--- config.mk ---
export PLATFORM = asap7
export DESIGN_NAME = trig_pipe
export DESIGN_NICKNAME = d
export VERILOG_FILES = /design/src/rtl/trig_pkg.sv /design/src/rtl/sin_quarter_rom.sv /design/src/rtl/trig_pipe.sv
export SDC_FILE = /design/constraint.sdc
export NUM_CORES = 1
export LEC_CHECK = 0
export BUFFER_PORTS_ARGS = -buffer_cell BUFx2_ASAP7_75t_R
export CAP_MARGIN = 5
export CORE_AREA = 1 1 31.6 16.6
export CORNER = TC
export DETAILED_ROUTE_END_ITERATION = 8
export DIE_AREA = 0 0 32.6 17.6
export RECOVER_POWER = 25
export SYNTH_ARGS = -nofsm -noshare
export SYNTH_HDL_FRONTEND = slang
export SYNTH_HIERARCHICAL = 1
export SYNTH_MINIMUM_KEEP_SIZE = 0
export SYNTH_SLANG_ARGS = --single-unit
--- constraint.sdc ---
# times in ps, capacitances in fF
create_clock -name clock -period 620 [get_ports clock]
set_clock_uncertainty 15 [all_clocks]
set_input_delay 124 -clock clock [delete_from_list [all_inputs] [get_ports clock]]
set_output_delay 124 -clock clock [all_outputs]
set_load 3 [all_outputs]
--- src/rtl/trig_pkg.sv ---
// Shared types and constants for trig_pipe: quarter-wave Q16 sine table,
// angle constants, quadrant encoding, S1 stage register and rounding helper.
package trig_pkg;

  localparam logic [8:0] DEG_90  = 9'd90;
  localparam logic [8:0] DEG_180 = 9'd180;
  localparam logic [8:0] DEG_270 = 9'd270;
  localparam logic [8:0] DEG_360 = 9'd360;

  typedef enum logic [1:0] {
    QUAD_0 = 2'd0,
    QUAD_1 = 2'd1,
    QUAD_2 = 2'd2,
    QUAD_3 = 2'd3
  } quad_e;

  typedef struct packed {
    quad_e      quad;
    logic [6:0] k;
  } stage_t;

  // round(sin(k deg) * 2^16), k = 0..90; entry 90 needs the 17th bit
  localparam logic [16:0] SIN_Q16 [0:90] = '{
    17'd0,     17'd1144,  17'd2287,  17'd3430,  17'd4572,  17'd5712,  17'd6850,
    17'd7987,  17'd9121,  17'd10252, 17'd11380, 17'd12505, 17'd13626, 17'd14742,
    17'd15855, 17'd16962, 17'd18064, 17'd19161, 17'd20252, 17'd21336, 17'd22415,
    17'd23486, 17'd24550, 17'd25607, 17'd26656, 17'd27697, 17'd28729, 17'd29753,
    17'd30767, 17'd31772, 17'd32768, 17'd33754, 17'd34729, 17'd35693, 17'd36647,
    17'd37590, 17'd38521, 17'd39441, 17'd40348, 17'd41243, 17'd42126, 17'd42995,
    17'd43852, 17'd44695, 17'd45525, 17'd46341, 17'd47143, 17'd47930, 17'd48703,
    17'd49461, 17'd50203, 17'd50931, 17'd51643, 17'd52339, 17'd53020, 17'd53684,
    17'd54332, 17'd54963, 17'd55578, 17'd56175, 17'd56756, 17'd57319, 17'd57865,
    17'd58393, 17'd58903, 17'd59396, 17'd59870, 17'd60326, 17'd60764, 17'd61183,
    17'd61584, 17'd61966, 17'd62328, 17'd62672, 17'd62997, 17'd63303, 17'd63589,
    17'd63856, 17'd64104, 17'd64332, 17'd64540, 17'd64729, 17'd64898, 17'd65048,
    17'd65177, 17'd65287, 17'd65376, 17'd65446, 17'd65496, 17'd65526, 17'd65536
  };

  // Round-half-up from Q16 to frac_w fractional bits; max entry cannot overflow 17 bits.
  function automatic logic [16:0] round_q16(input logic [16:0] e, input int frac_w);
    logic [16:0] half;
    if (frac_w >= 16) return e;
    half = 17'd1 << (15 - frac_w);
    return (e + half) >> (16 - frac_w);
  endfunction

endpackage

--- src/rtl/sin_quarter_rom.sv ---
// Dual-read-port quarter-wave sine table with registered outputs (pipeline S2).
module sin_quarter_rom
  import trig_pkg::*;
(
  input  logic        clock,
  input  logic        reset,
  input  logic        en,
  input  logic [6:0]  addr_a,
  input  logic [6:0]  addr_b,
  output logic [16:0] data_a,
  output logic [16:0] data_b
);

  // Addresses above 90 never occur from the fold; clamp keeps the read in range.
  function automatic logic [16:0] lookup(input logic [6:0] a);
    return (a > 7'd90) ? SIN_Q16[90] : SIN_Q16[a];
  endfunction

  always_ff @(posedge clock or posedge reset) begin
    if (reset) begin
      data_a <= '0;
      data_b <= '0;
    end else if (en) begin
      data_a <= lookup(addr_a);
      data_b <= lookup(addr_b);
    end
  end

endmodule

--- src/rtl/trig_pipe.sv ---
// 3-stage sin/cos pipeline: S1 fold, S2 quarter-wave ROM, S3 sign/magnitude.
// Define TRIG_SIGNED_OUT_EN to add two's-complement outputs sin_s / cos_s.
module trig_pipe
  import trig_pkg::*;
#(
  parameter int FRAC_W = 12,
  parameter int TAG_W  = 4
) (
  input  logic              clock,
  input  logic              reset,
  input  logic              in_valid,
  output logic              in_ready,
  input  logic [8:0]        angle,
  input  logic [TAG_W-1:0]  tag_in,
  output logic              out_valid,
  input  logic              out_ready,
  output logic [FRAC_W:0]   sin_mag,
  output logic [FRAC_W:0]   cos_mag,
  output logic              sin_neg,
  output logic              cos_neg,
  output logic [TAG_W-1:0]  tag_out
`ifdef TRIG_SIGNED_OUT_EN
  ,
  output logic signed [FRAC_W+1:0] sin_s,
  output logic signed [FRAC_W+1:0] cos_s
`endif
);

  localparam int STAGES = 3;
  localparam int MW     = FRAC_W + 1;

  logic [STAGES:1]   vld_pipe;
  logic              advance;

  stage_t            s1_d, s1_q;
  logic [TAG_W-1:0]  tag1, tag2;
  quad_e             quad2;
  logic [8:0]        r;
  logic [16:0]       rom_sin, rom_cos;
  logic [FRAC_W:0]   mag_s, mag_c;
  logic              neg_s, neg_c;

  // The whole pipe moves unless a result is parked at the output.
  assign advance   = !(vld_pipe[STAGES] && !out_ready);
  assign in_ready  = advance;
  assign out_valid = vld_pipe[STAGES];

  // S1: reduce to 0..359 then fold into quadrant + first-quadrant index
  always_comb begin
    r         = (angle >= DEG_360) ? angle - DEG_360 : angle;
    s1_d.quad = QUAD_0;
    s1_d.k    = 7'(r);
    if (r > DEG_270) begin
      s1_d.quad = QUAD_3;
      s1_d.k    = 7'(DEG_360 - r);
    end else if (r > DEG_180) begin
      s1_d.quad = QUAD_2;
      s1_d.k    = 7'(r - DEG_180);
    end else if (r > DEG_90) begin
      s1_d.quad = QUAD_1;
      s1_d.k    = 7'(DEG_180 - r);
    end
  end

  sin_quarter_rom u_rom (
    .clock  (clock),
    .reset  (reset),
    .en     (advance),
    .addr_a (s1_q.k),
    .addr_b (7'd90 - s1_q.k),
    .data_a (rom_sin),
    .data_b (rom_cos)
  );

  // S3: rounding and sign; a zero magnitude never reports negative
  always_comb begin
    mag_s = MW'(round_q16(rom_sin, FRAC_W));
    mag_c = MW'(round_q16(rom_cos, FRAC_W));
    neg_s = (quad2 == QUAD_2 || quad2 == QUAD_3) && (mag_s != '0);
    neg_c = (quad2 == QUAD_1 || quad2 == QUAD_2) && (mag_c != '0);
  end

  always_ff @(posedge clock or posedge reset) begin
    if (reset) begin
      vld_pipe <= '0;
      s1_q     <= '{quad: QUAD_0, k: '0};
      tag1     <= '0;
      quad2    <= QUAD_0;
      tag2     <= '0;
      sin_mag  <= '0;
      cos_mag  <= '0;
      sin_neg  <= 1'b0;
      cos_neg  <= 1'b0;
      tag_out  <= '0;
    end else if (advance) begin
      vld_pipe <= {vld_pipe[STAGES-1:1], in_valid};
      s1_q     <= s1_d;
      tag1     <= tag_in;
      quad2    <= s1_q.quad;
      tag2     <= tag1;
      sin_mag  <= mag_s;
      cos_mag  <= mag_c;
      sin_neg  <= neg_s;
      cos_neg  <= neg_c;
      tag_out  <= tag2;
    end
  end

`ifdef TRIG_SIGNED_OUT_EN
  assign sin_s = sin_neg ? -$signed({1'b0, sin_mag}) : $signed({1'b0, sin_mag});
  assign cos_s = cos_neg ? -$signed({1'b0, cos_mag}) : $signed({1'b0, cos_mag});
`endif

endmodule
# Word-level counts from Yosys, hierarchy flattened
# Memory sizes are Yosys's and may differ from the RTL's.
# Index checks and enable logic that the tools add are counted.
# totals
mem_bits_ro	4352
output_inout_bits	34
word_cells	54
register_bits	88
inputBits	17
mem_count	2
# classes
add_sub_neg	7
reduce_logical	9
bitwise_logic	2
n_mux	10
eq_ne	3
n_lt_le_gt_ge	8
# mem_list
memory	words	width	rd	rd_clocked_by_memory_dff	wr	line	rtl
(name not given)	128	17	1	0	0	sin_quarter_rom.sv:16	return (a > 7'd90) ? SIN_Q16[90] : SIN_Q16[a];
(name not given)	128	17	1	0	0	sin_quarter_rom.sv:16	
# ops
op	n
$mux 17	6
$add 17x4->17 const B	2
$mux 9	3
$reduce_bool 13->1	2
$ge 8x8->1 const B	2
$not 7->8	2
$gt 7x7->1 const B	2
$sub 7x7->7 const A	2
$ge 9x9->1 const B	1
$gt 9x7->1 const B	1
$gt 9x8->1 const B	1
$gt 9x9->1 const B	1
$sub 9x9->9 const B	1
$mux 8	1
$sub 6x7->7 const A	1
$sub 7x6->7 const B	1
$eq 2x2->1 const B	2
$logic_and 1x1->1	3
$eq 2x1->1 const B	1
$logic_not 1->1	2
$logic_or 1x1->1	2

# Longest topological paths before layout
# Gate-level depths: netlist of run 1.
# logic_depth
depth_word	6
depth_mapped	12
depth_no_buf	11

# Modules after synthesis
# The synthesis of run 1 kept the hierarchy.
# by_module_without_submodules
module	seq_area_each_um2	n_inst	area_per_inst_um2	cells_each
sin_quarter_rom	12.889	1	87.130	794
trig_pipe	20.470	1	52.167	384

# Worst setup path before layout of run 1
# Ideal clock, no wire load.
# synth_path
path_kind	input to register
startpoint	in out_ready
endpoint	reg u_rom.data_b[7]
path_buffers	3
required_time_ps	583.2
path_slack_ps	152.4
setup_time_ps	21.8
arrival_ps	430.8
cell_stages	10
cell_sequence	NOR2x1 > INVx2 > BUFx2 > BUFx2 > BUFx2 > INVx1 > AOI21x1 > OR2x2 > OA211x2 > AO32x1
# synth_via
elab_chain_len	2
# synth_lines
element	line	rtl
from (decl)	trig_pipe.sv:16	input logic out_ready,
$logic_not 1->1	trig_pipe.sv:44	assign advance = !(vld_pipe[STAGES] && !out_ready);
$logic_and 1x1->1	trig_pipe.sv:44	
to (signal assigned)	sin_quarter_rom.sv:25	data_b <= lookup(addr_b);
to (decl)	sin_quarter_rom.sv:11	output logic [16:0] data_b
# Every way passes these cells.
# A chain may end at the register's enable or synchronous reset.

# Worst setup path after layout of run 1
# layout_path
startpoint	reg s1_q[2] in the netlist's numbering
endpoint	reg u_rom.data_a[7]
# layout_via
elab_chain_len	5
elab_cells_between_ends	6
classes_between	order compare: 1; mux: 3; bitwise: 1; memory: 1
# layout_lines
element	line	rtl
from (decl)	trig_pipe.sv:35	stage_t s1_d, s1_q;
from (signal assigned)	trig_pipe.sv:86	s1_q <= '{quad: QUAD_0, k: '0};
$not 7->8 (implied by the code)	sin_quarter_rom.sv:16	
$mem_v2 128x17	n/a	
$mux 17 (implied by the code) (2 in a row)	sin_quarter_rom.sv:16	
$mux 17 *	sin_quarter_rom.sv:16	
to (signal assigned)	sin_quarter_rom.sv:24	data_a <= lookup(addr_a);
to (decl)	sin_quarter_rom.sv:10	output logic [16:0] data_a,
# Mark *: on every way between the ends. The rest lies on a longest branch, timed or not. The select of a mux whose other input is x is not followed.

==> results of run 1 <==
routing by layer:
metal	up-vias	routed length, um
M1	3724	-
M2	5679	1380
M3	868	1330
M4	55	527
M5	0	31
M6	0	0
M7	-	0
metrics by stage:
| step | worst slack, ps | util [%] | power, mW | area, um^2 |
|---|---|---|---|---|
| floorplan | 154 | - | 1.26 | 129 |
| global placement | 141 | 27.5 | 1.35 | 130 |
| detailed placement | 142 | 27.5 | 1.35 | 130 |
| CTS | 138 | 28.1 | 1.48 | 132 |
| global route | 120 | 28.1 | 1.54 | 132 |
| finish | 130 | 28.1 | 1.49 | 132 |
area by class of cell:
| type | count | share of cell area, % |
|---|---|---|
| multi-input combinational | 770 | 61.1 |
| inverter | 103 | 3.53 |
| clock inverter | 7 | 0.882 |
| tie | 82 | 2.71 |
| sequential | 82 | 23.5 |
| clock buffer | 9 | 1.19 |
| tap | 143 | 3.15 |
| timing repair buffer | 67 | 3.90 |
final timing paths:
check / to
setup / recovery: u_rom/data_a[7]
hold / removal: vld_pipe[3]
max in group asynchronous: cos_mag[2]
setup reg to reg: u_rom/data_a[7]
hold reg to reg: vld_pipe[3]
min in group asynchronous: u_rom/data_a[4]
registers in the layout, indices dropped and copies added, names as in the netlist:
signal        flops
vld_pipe          3
sin_mag          13
sin_neg           1
quad2             2
u_rom/data_b     14
tag_out           4
cos_mag          13
tag1              4
s1_q              9
u_rom/data_a     14
cos_neg           1
tag2              4
power groups by stage:
stage	logic [mW]	clock network (mW)	registers [mW]
after floorplan	0.983	0	0.276
after global placement	1.08	0	0.280
after detailed placement	1.07	0	0.280
after CTS	1.08	0.129	0.276
after global routing	1.13	0.135	0.279
final	1.09	0.126	0.275
==> results_dict.tcl, run 1 <==
set metrics [dict create \
    clock-root-buffer "BUFx8" \
    n_antenna_cell 0 \
    via_per_inst 8.18 \
    min-delay-start "vld_pipe[2]" \
    drt_iter0_drc 349 \
    clock_latency_ps 59 \
    critPathLaunchType "register" \
    instances_no_fill 1263 \
    htreeDepth 3 \
    swShare_pct 47.3 \
    top_usage_layer "M2" \
    syn_avg_cell_area_um2 0.118 \
    tightest_slew_ps 239 \
    drt_first_pass_iters 6 \
    grt.total_usage_pct 6.77 \
    m2_usage_pct 18.1 \
    multi_input_area_um2 80.8 \
    routed_wl_mm 3.27 \
    max-clock-path-buffers 2 \
    fmax_mhz 2040 \
    path_buf_inv 3 \
    seq_power_share_pct 18.5 \
    use_m4_pct 3.51 \
    crit_slowest_cell "INVx1" \
    cts_made_buffers 9 \
    critPathLaunch "s1_q[2]" \
    status "completed" \
    dp_hpwl_mm 2.29 \
    cts-hold-fix-buffers 0 \
    r2r-start "s1_q[2]" \
    fin_tns_setup_ps 0 \
    critPathKind "register to register" \
    dieWidth_um 32.6 \
    endpoint_kind "register" \
    placed_cells 1247 \
    layout_min_cycle_time_ps 490 \
    power-per-cell-area_nw_per_um2 11200 \
    layout.area.seq_um2 31.1 \
    switchingPower_mw 0.704 \
    setup_violations 0 \
    min_path_type "register to register" \
    cts_setup_buffers 0 \
    path_clk_slew_ps 20 \
    routedWlPerCell_um 2.59 \
    cp_data_arrival_time_ps 528 \
    crit_path_max_fanout 47 \
    maxCapViolations 0 \
    layout-drive-gt1-share_pct 31.9 \
    area_growth_pct 5.10 \
    core_area_um2 470 \
    p_leak_nw 89.3 \
    io_buffers 50 \
    die-area_um2 574 \
    io-pin-count 51 \
    path_depth 8 \
    grt_max_degree 56 \
    nFillCells 2122 \
    p_clk_share_pct 8.5 \
    grt_pass1_vias 8590 \
    syn_area_um2 126 \
    fin_crit_sh_pct 79.1 \
    final_common_cell "AO21x1" \
    layout_common_cells "AO21x1 (138), INVx1 (93), AND2x2 (85), DFFASRHQNx1 (82), TIEHIx1 (82)" \
    p_int_mw 0.783 \
    rsz0062_at_grt "false" \
    initial_utilization_pct 26.7 \
    holdWs_ps 39.5 \
    crit_chain "INVx1 -> BUFx3 -> INVx1 -> AND2x2 -> AND2x2 -> OA222x2 -> OR4x1 -> AO32x1" \
    maxSlewViolCount 0 \
    design.final.nets 1132 \
    synth_warnings 33 \
    hold_depth 1 \
    cp_slowest_stage_delay_ps 99 \
    use_m3_pct 11.0 \
    slew_headroom_pct 25.4 \
    gp_routability_congestion 0.607 \
    reg2reg_depth 8 \
    postRouteAntennaNets 0 \
    hold_viol 0 \
    regToRegSetupSlack_ps 130 \
    peakVddDrop_uv 3700 \
    synth_cells 1064 \
    tritoncts "done" \
    cts_resized 0 \
    cts.sinks 82 \
    grt_pass1_wl_mm 4.92 \
    crit_family "buffers and inverters" \
    core.rowCount 57 \
    overflow 0 \
    comb_power_share_pct 73.0 \
    worstPathRequired_ps 657 \
    die_h_um 17.6 \
    vias 10300 \
    drc 0 \
]
(Power assumes the default switching activity.)
==> inputs of run 2 (changes only) <==
==> constraint.sdc (replaced) <==
# times in ps, capacitances in fF
create_clock -name clock -period 430 [get_ports clock]
set_clock_uncertainty 15 [all_clocks]
set_input_delay 86 -clock clock [delete_from_list [all_inputs] [get_ports clock]]
set_output_delay 86 -clock clock [all_outputs]
set_load 3 [all_outputs]
==> run 2 against run 1 <==
  * Worst hold slack got worse by 8.8 ps
  * First-iteration DRC count fell by 2.3%
  * Non-clock buffer count increased by 34
  * Global-route usage rose by 0.13 points
  * Critical path type unchanged
  * Critical endpoint is now u_rom/data_b[7]
==> results_dict.tcl, run 2 (synthesis gave the netlist of run 1 again) <==
set metrics [dict create \
    dieWidth_um 32.6 \
    path_buf_inv 1 \
    peakVddDrop_uv 5520 \
    cts-hold-fix-buffers 0 \
    grt_max_degree 57 \
    rsz0062_at_grt "false" \
    fin_tns_setup_ps 0 \
    status "completed" \
    switchingPower_mw 1.04 \
    layout_min_cycle_time_ps 414 \
    cts.sinks 82 \
    setup_violations 0 \
    fin_crit_sh_pct 96.4 \
    initial_utilization_pct 26.7 \
    holdWs_ps 30.7 \
    io_buffers 50 \
    max-clock-path-buffers 2 \
    swShare_pct 46.8 \
    overflow 0 \
    wl_m3_mm 1.35 \
    path_clk_slew_ps 20 \
    grt.total_usage_pct 6.90 \
    layout_common_cells "AO21x1 (138), INVx1 (93), AND2x2 (85), DFFASRHQNx1 (82), TIEHIx1 (82)" \
    fmax_mhz 2410 \
    critPathLaunchType "register" \
    core.rowCount 57 \
    drt_first_pass_iters 4 \
    maxCapViolations 0 \
    tightest_slew_ps 198 \
    core_area_um2 470 \
    io-pin-count 51 \
    gp_routability_congestion 0.624 \
    crit_chain "NOR2x1 -> NOR2x1 -> OR3x1 -> NAND2x1 -> BUFx6f -> AND2x4 -> AO21x1 -> AOI21x1 -> OR2x2 -> OA211x2 -> AO32x1" \
    p_leak_nw 94.5 \
    crit_slowest_cell "DFFASRHQNx1" \
    layout-drive-gt1-share_pct 33.9 \
    endpoint_kind "register" \
    p_int_mw 1.18 \
    n_antenna_cell 0 \
    drt_iter0_drc 341 \
    reg_top3 "u_rom/data_a: 14 flops, u_rom/data_b: 14 flops" \
    cts_setup_buffers 0 \
    slew_headroom_pct 38.1 \
    p_total_mw 2.23 \
    cp_data_arrival_time_ps 452 \
    cts_resized 0 \
    crit_family "simple AND/OR/NAND/NOR gates" \
    postRouteAntennaNets 0 \
    routedWlPerCell_um 2.58 \
    routed_wl_mm 3.35 \
    wl_m4_um 534 \
    die_h_um 17.6 \
    tritoncts "done" \
    htreeDepth 3 \
    grt_pass1_vias 8712 \
    area_growth_pct 8.36 \
    final_common_cell "AO21x1" \
    drc 0 \
    maxSlewViolCount 0 \
    seq_power_share_pct 17.8 \
    comb_power_share_pct 73.6 \
    nFillCells 2144 \
    vias 10500 \
    power-per-cell-area_nw_per_um2 16300 \
    min_path_type "primary input to register" \
    drt-m2-wl_mm 1.43 \
    critPathKind "register to register" \
    cp_common_cell "NOR2x1" \
    via_per_inst 8.07 \
    hold_viol 0 \
    design.final.nets 1166 \
    die-area_um2 574 \
    cts_made_buffers 9 \
    clock_latency_ps 60 \
    crit_path_max_fanout 18 \
    p_clk_share_pct 8.5 \
    clock-root-buffer "BUFx8" \
    dp_hpwl_mm 2.44 \
    worstPathRequired_ps 468 \
    cp_slowest_stage_delay_ps 67 \
    grt_pass1_wl_mm 5.00 \
]
run 2: changes by cell type in the layout (fill, tap and decap cells not counted), sizes merged:
cell,delta
INV,-1
BUF,+34
CKINVDC,+1
run 2: final timing paths:
path | depth (start not counted) | start | endpoint | slack [ps]
setup reg to reg | 11 | s1_q[1] | u_rom/data_b[7] | 16
hold / removal | 2 | in_valid | vld_pipe[1] | 31
setup / recovery | 11 | s1_q[1] | u_rom/data_b[7] | 16
max in group asynchronous | 3 | reset | cos_mag[2] | 231
hold reg to reg | 1 | vld_pipe[2] | vld_pipe[3] | 40
min in group asynchronous | 2 | reset | sin_mag[4] | 32
run 2: final cells by class:
cell class	instances	area [um^2]	area share, %
clock buffers	9	1.57	1.15
clock inverters	7	1.49	1.09
inverters	103	4.67	3.42
multi-input cells	770	80.8	59.3
flip-flops and latches	82	31.1	22.8
well taps	143	4.17	3.06
tie cells	82	3.59	2.63
repair buffers	101	8.94	6.56
run 2: stage by stage:
| stage | util [%] | area [um^2] | instances | setup WS [ps] |
|---|---|---|---|---|
| 3_3_place_gp | 28.3 | 133 | 1281 | 24.1 |
| 4_1_cts | 29.0 | 136 | 1297 | 21.0 |
| 2_1_floorplan | - | 129 | 1144 | 1.96 |
| 6_report | 29.0 | 136 | 1297 | 15.5 |
| 3_5_place_dp | 28.3 | 133 | 1281 | 19.1 |
| 5_1_grt | 29.0 | 136 | 1297 | 2.29 |
run 2: power groups by stage:
stage	logic [mW]	clock network [mW]	registers [mW]
2_1_floorplan	1.42	0	0.398
3_3_place_gp	1.63	0	0.403
3_5_place_dp	1.62	0	0.404
4_1_cts	1.62	0.194	0.398
5_1_grt	1.70	0.201	0.402
6_report	1.64	0.190	0.397
run 2: routing by layer:
layer / GRT usage [%] / up-vias / share of wire (%)
M2: 18.4 / 5789 / 43
M6: 0 / 0 / 0
M3: 10.9 / 846 / 40
M7: 0 / - / 0
M5: 0.806 / 0 / 1.0
M4: 3.82 / 47 / 16
M1: - / 3791 / -
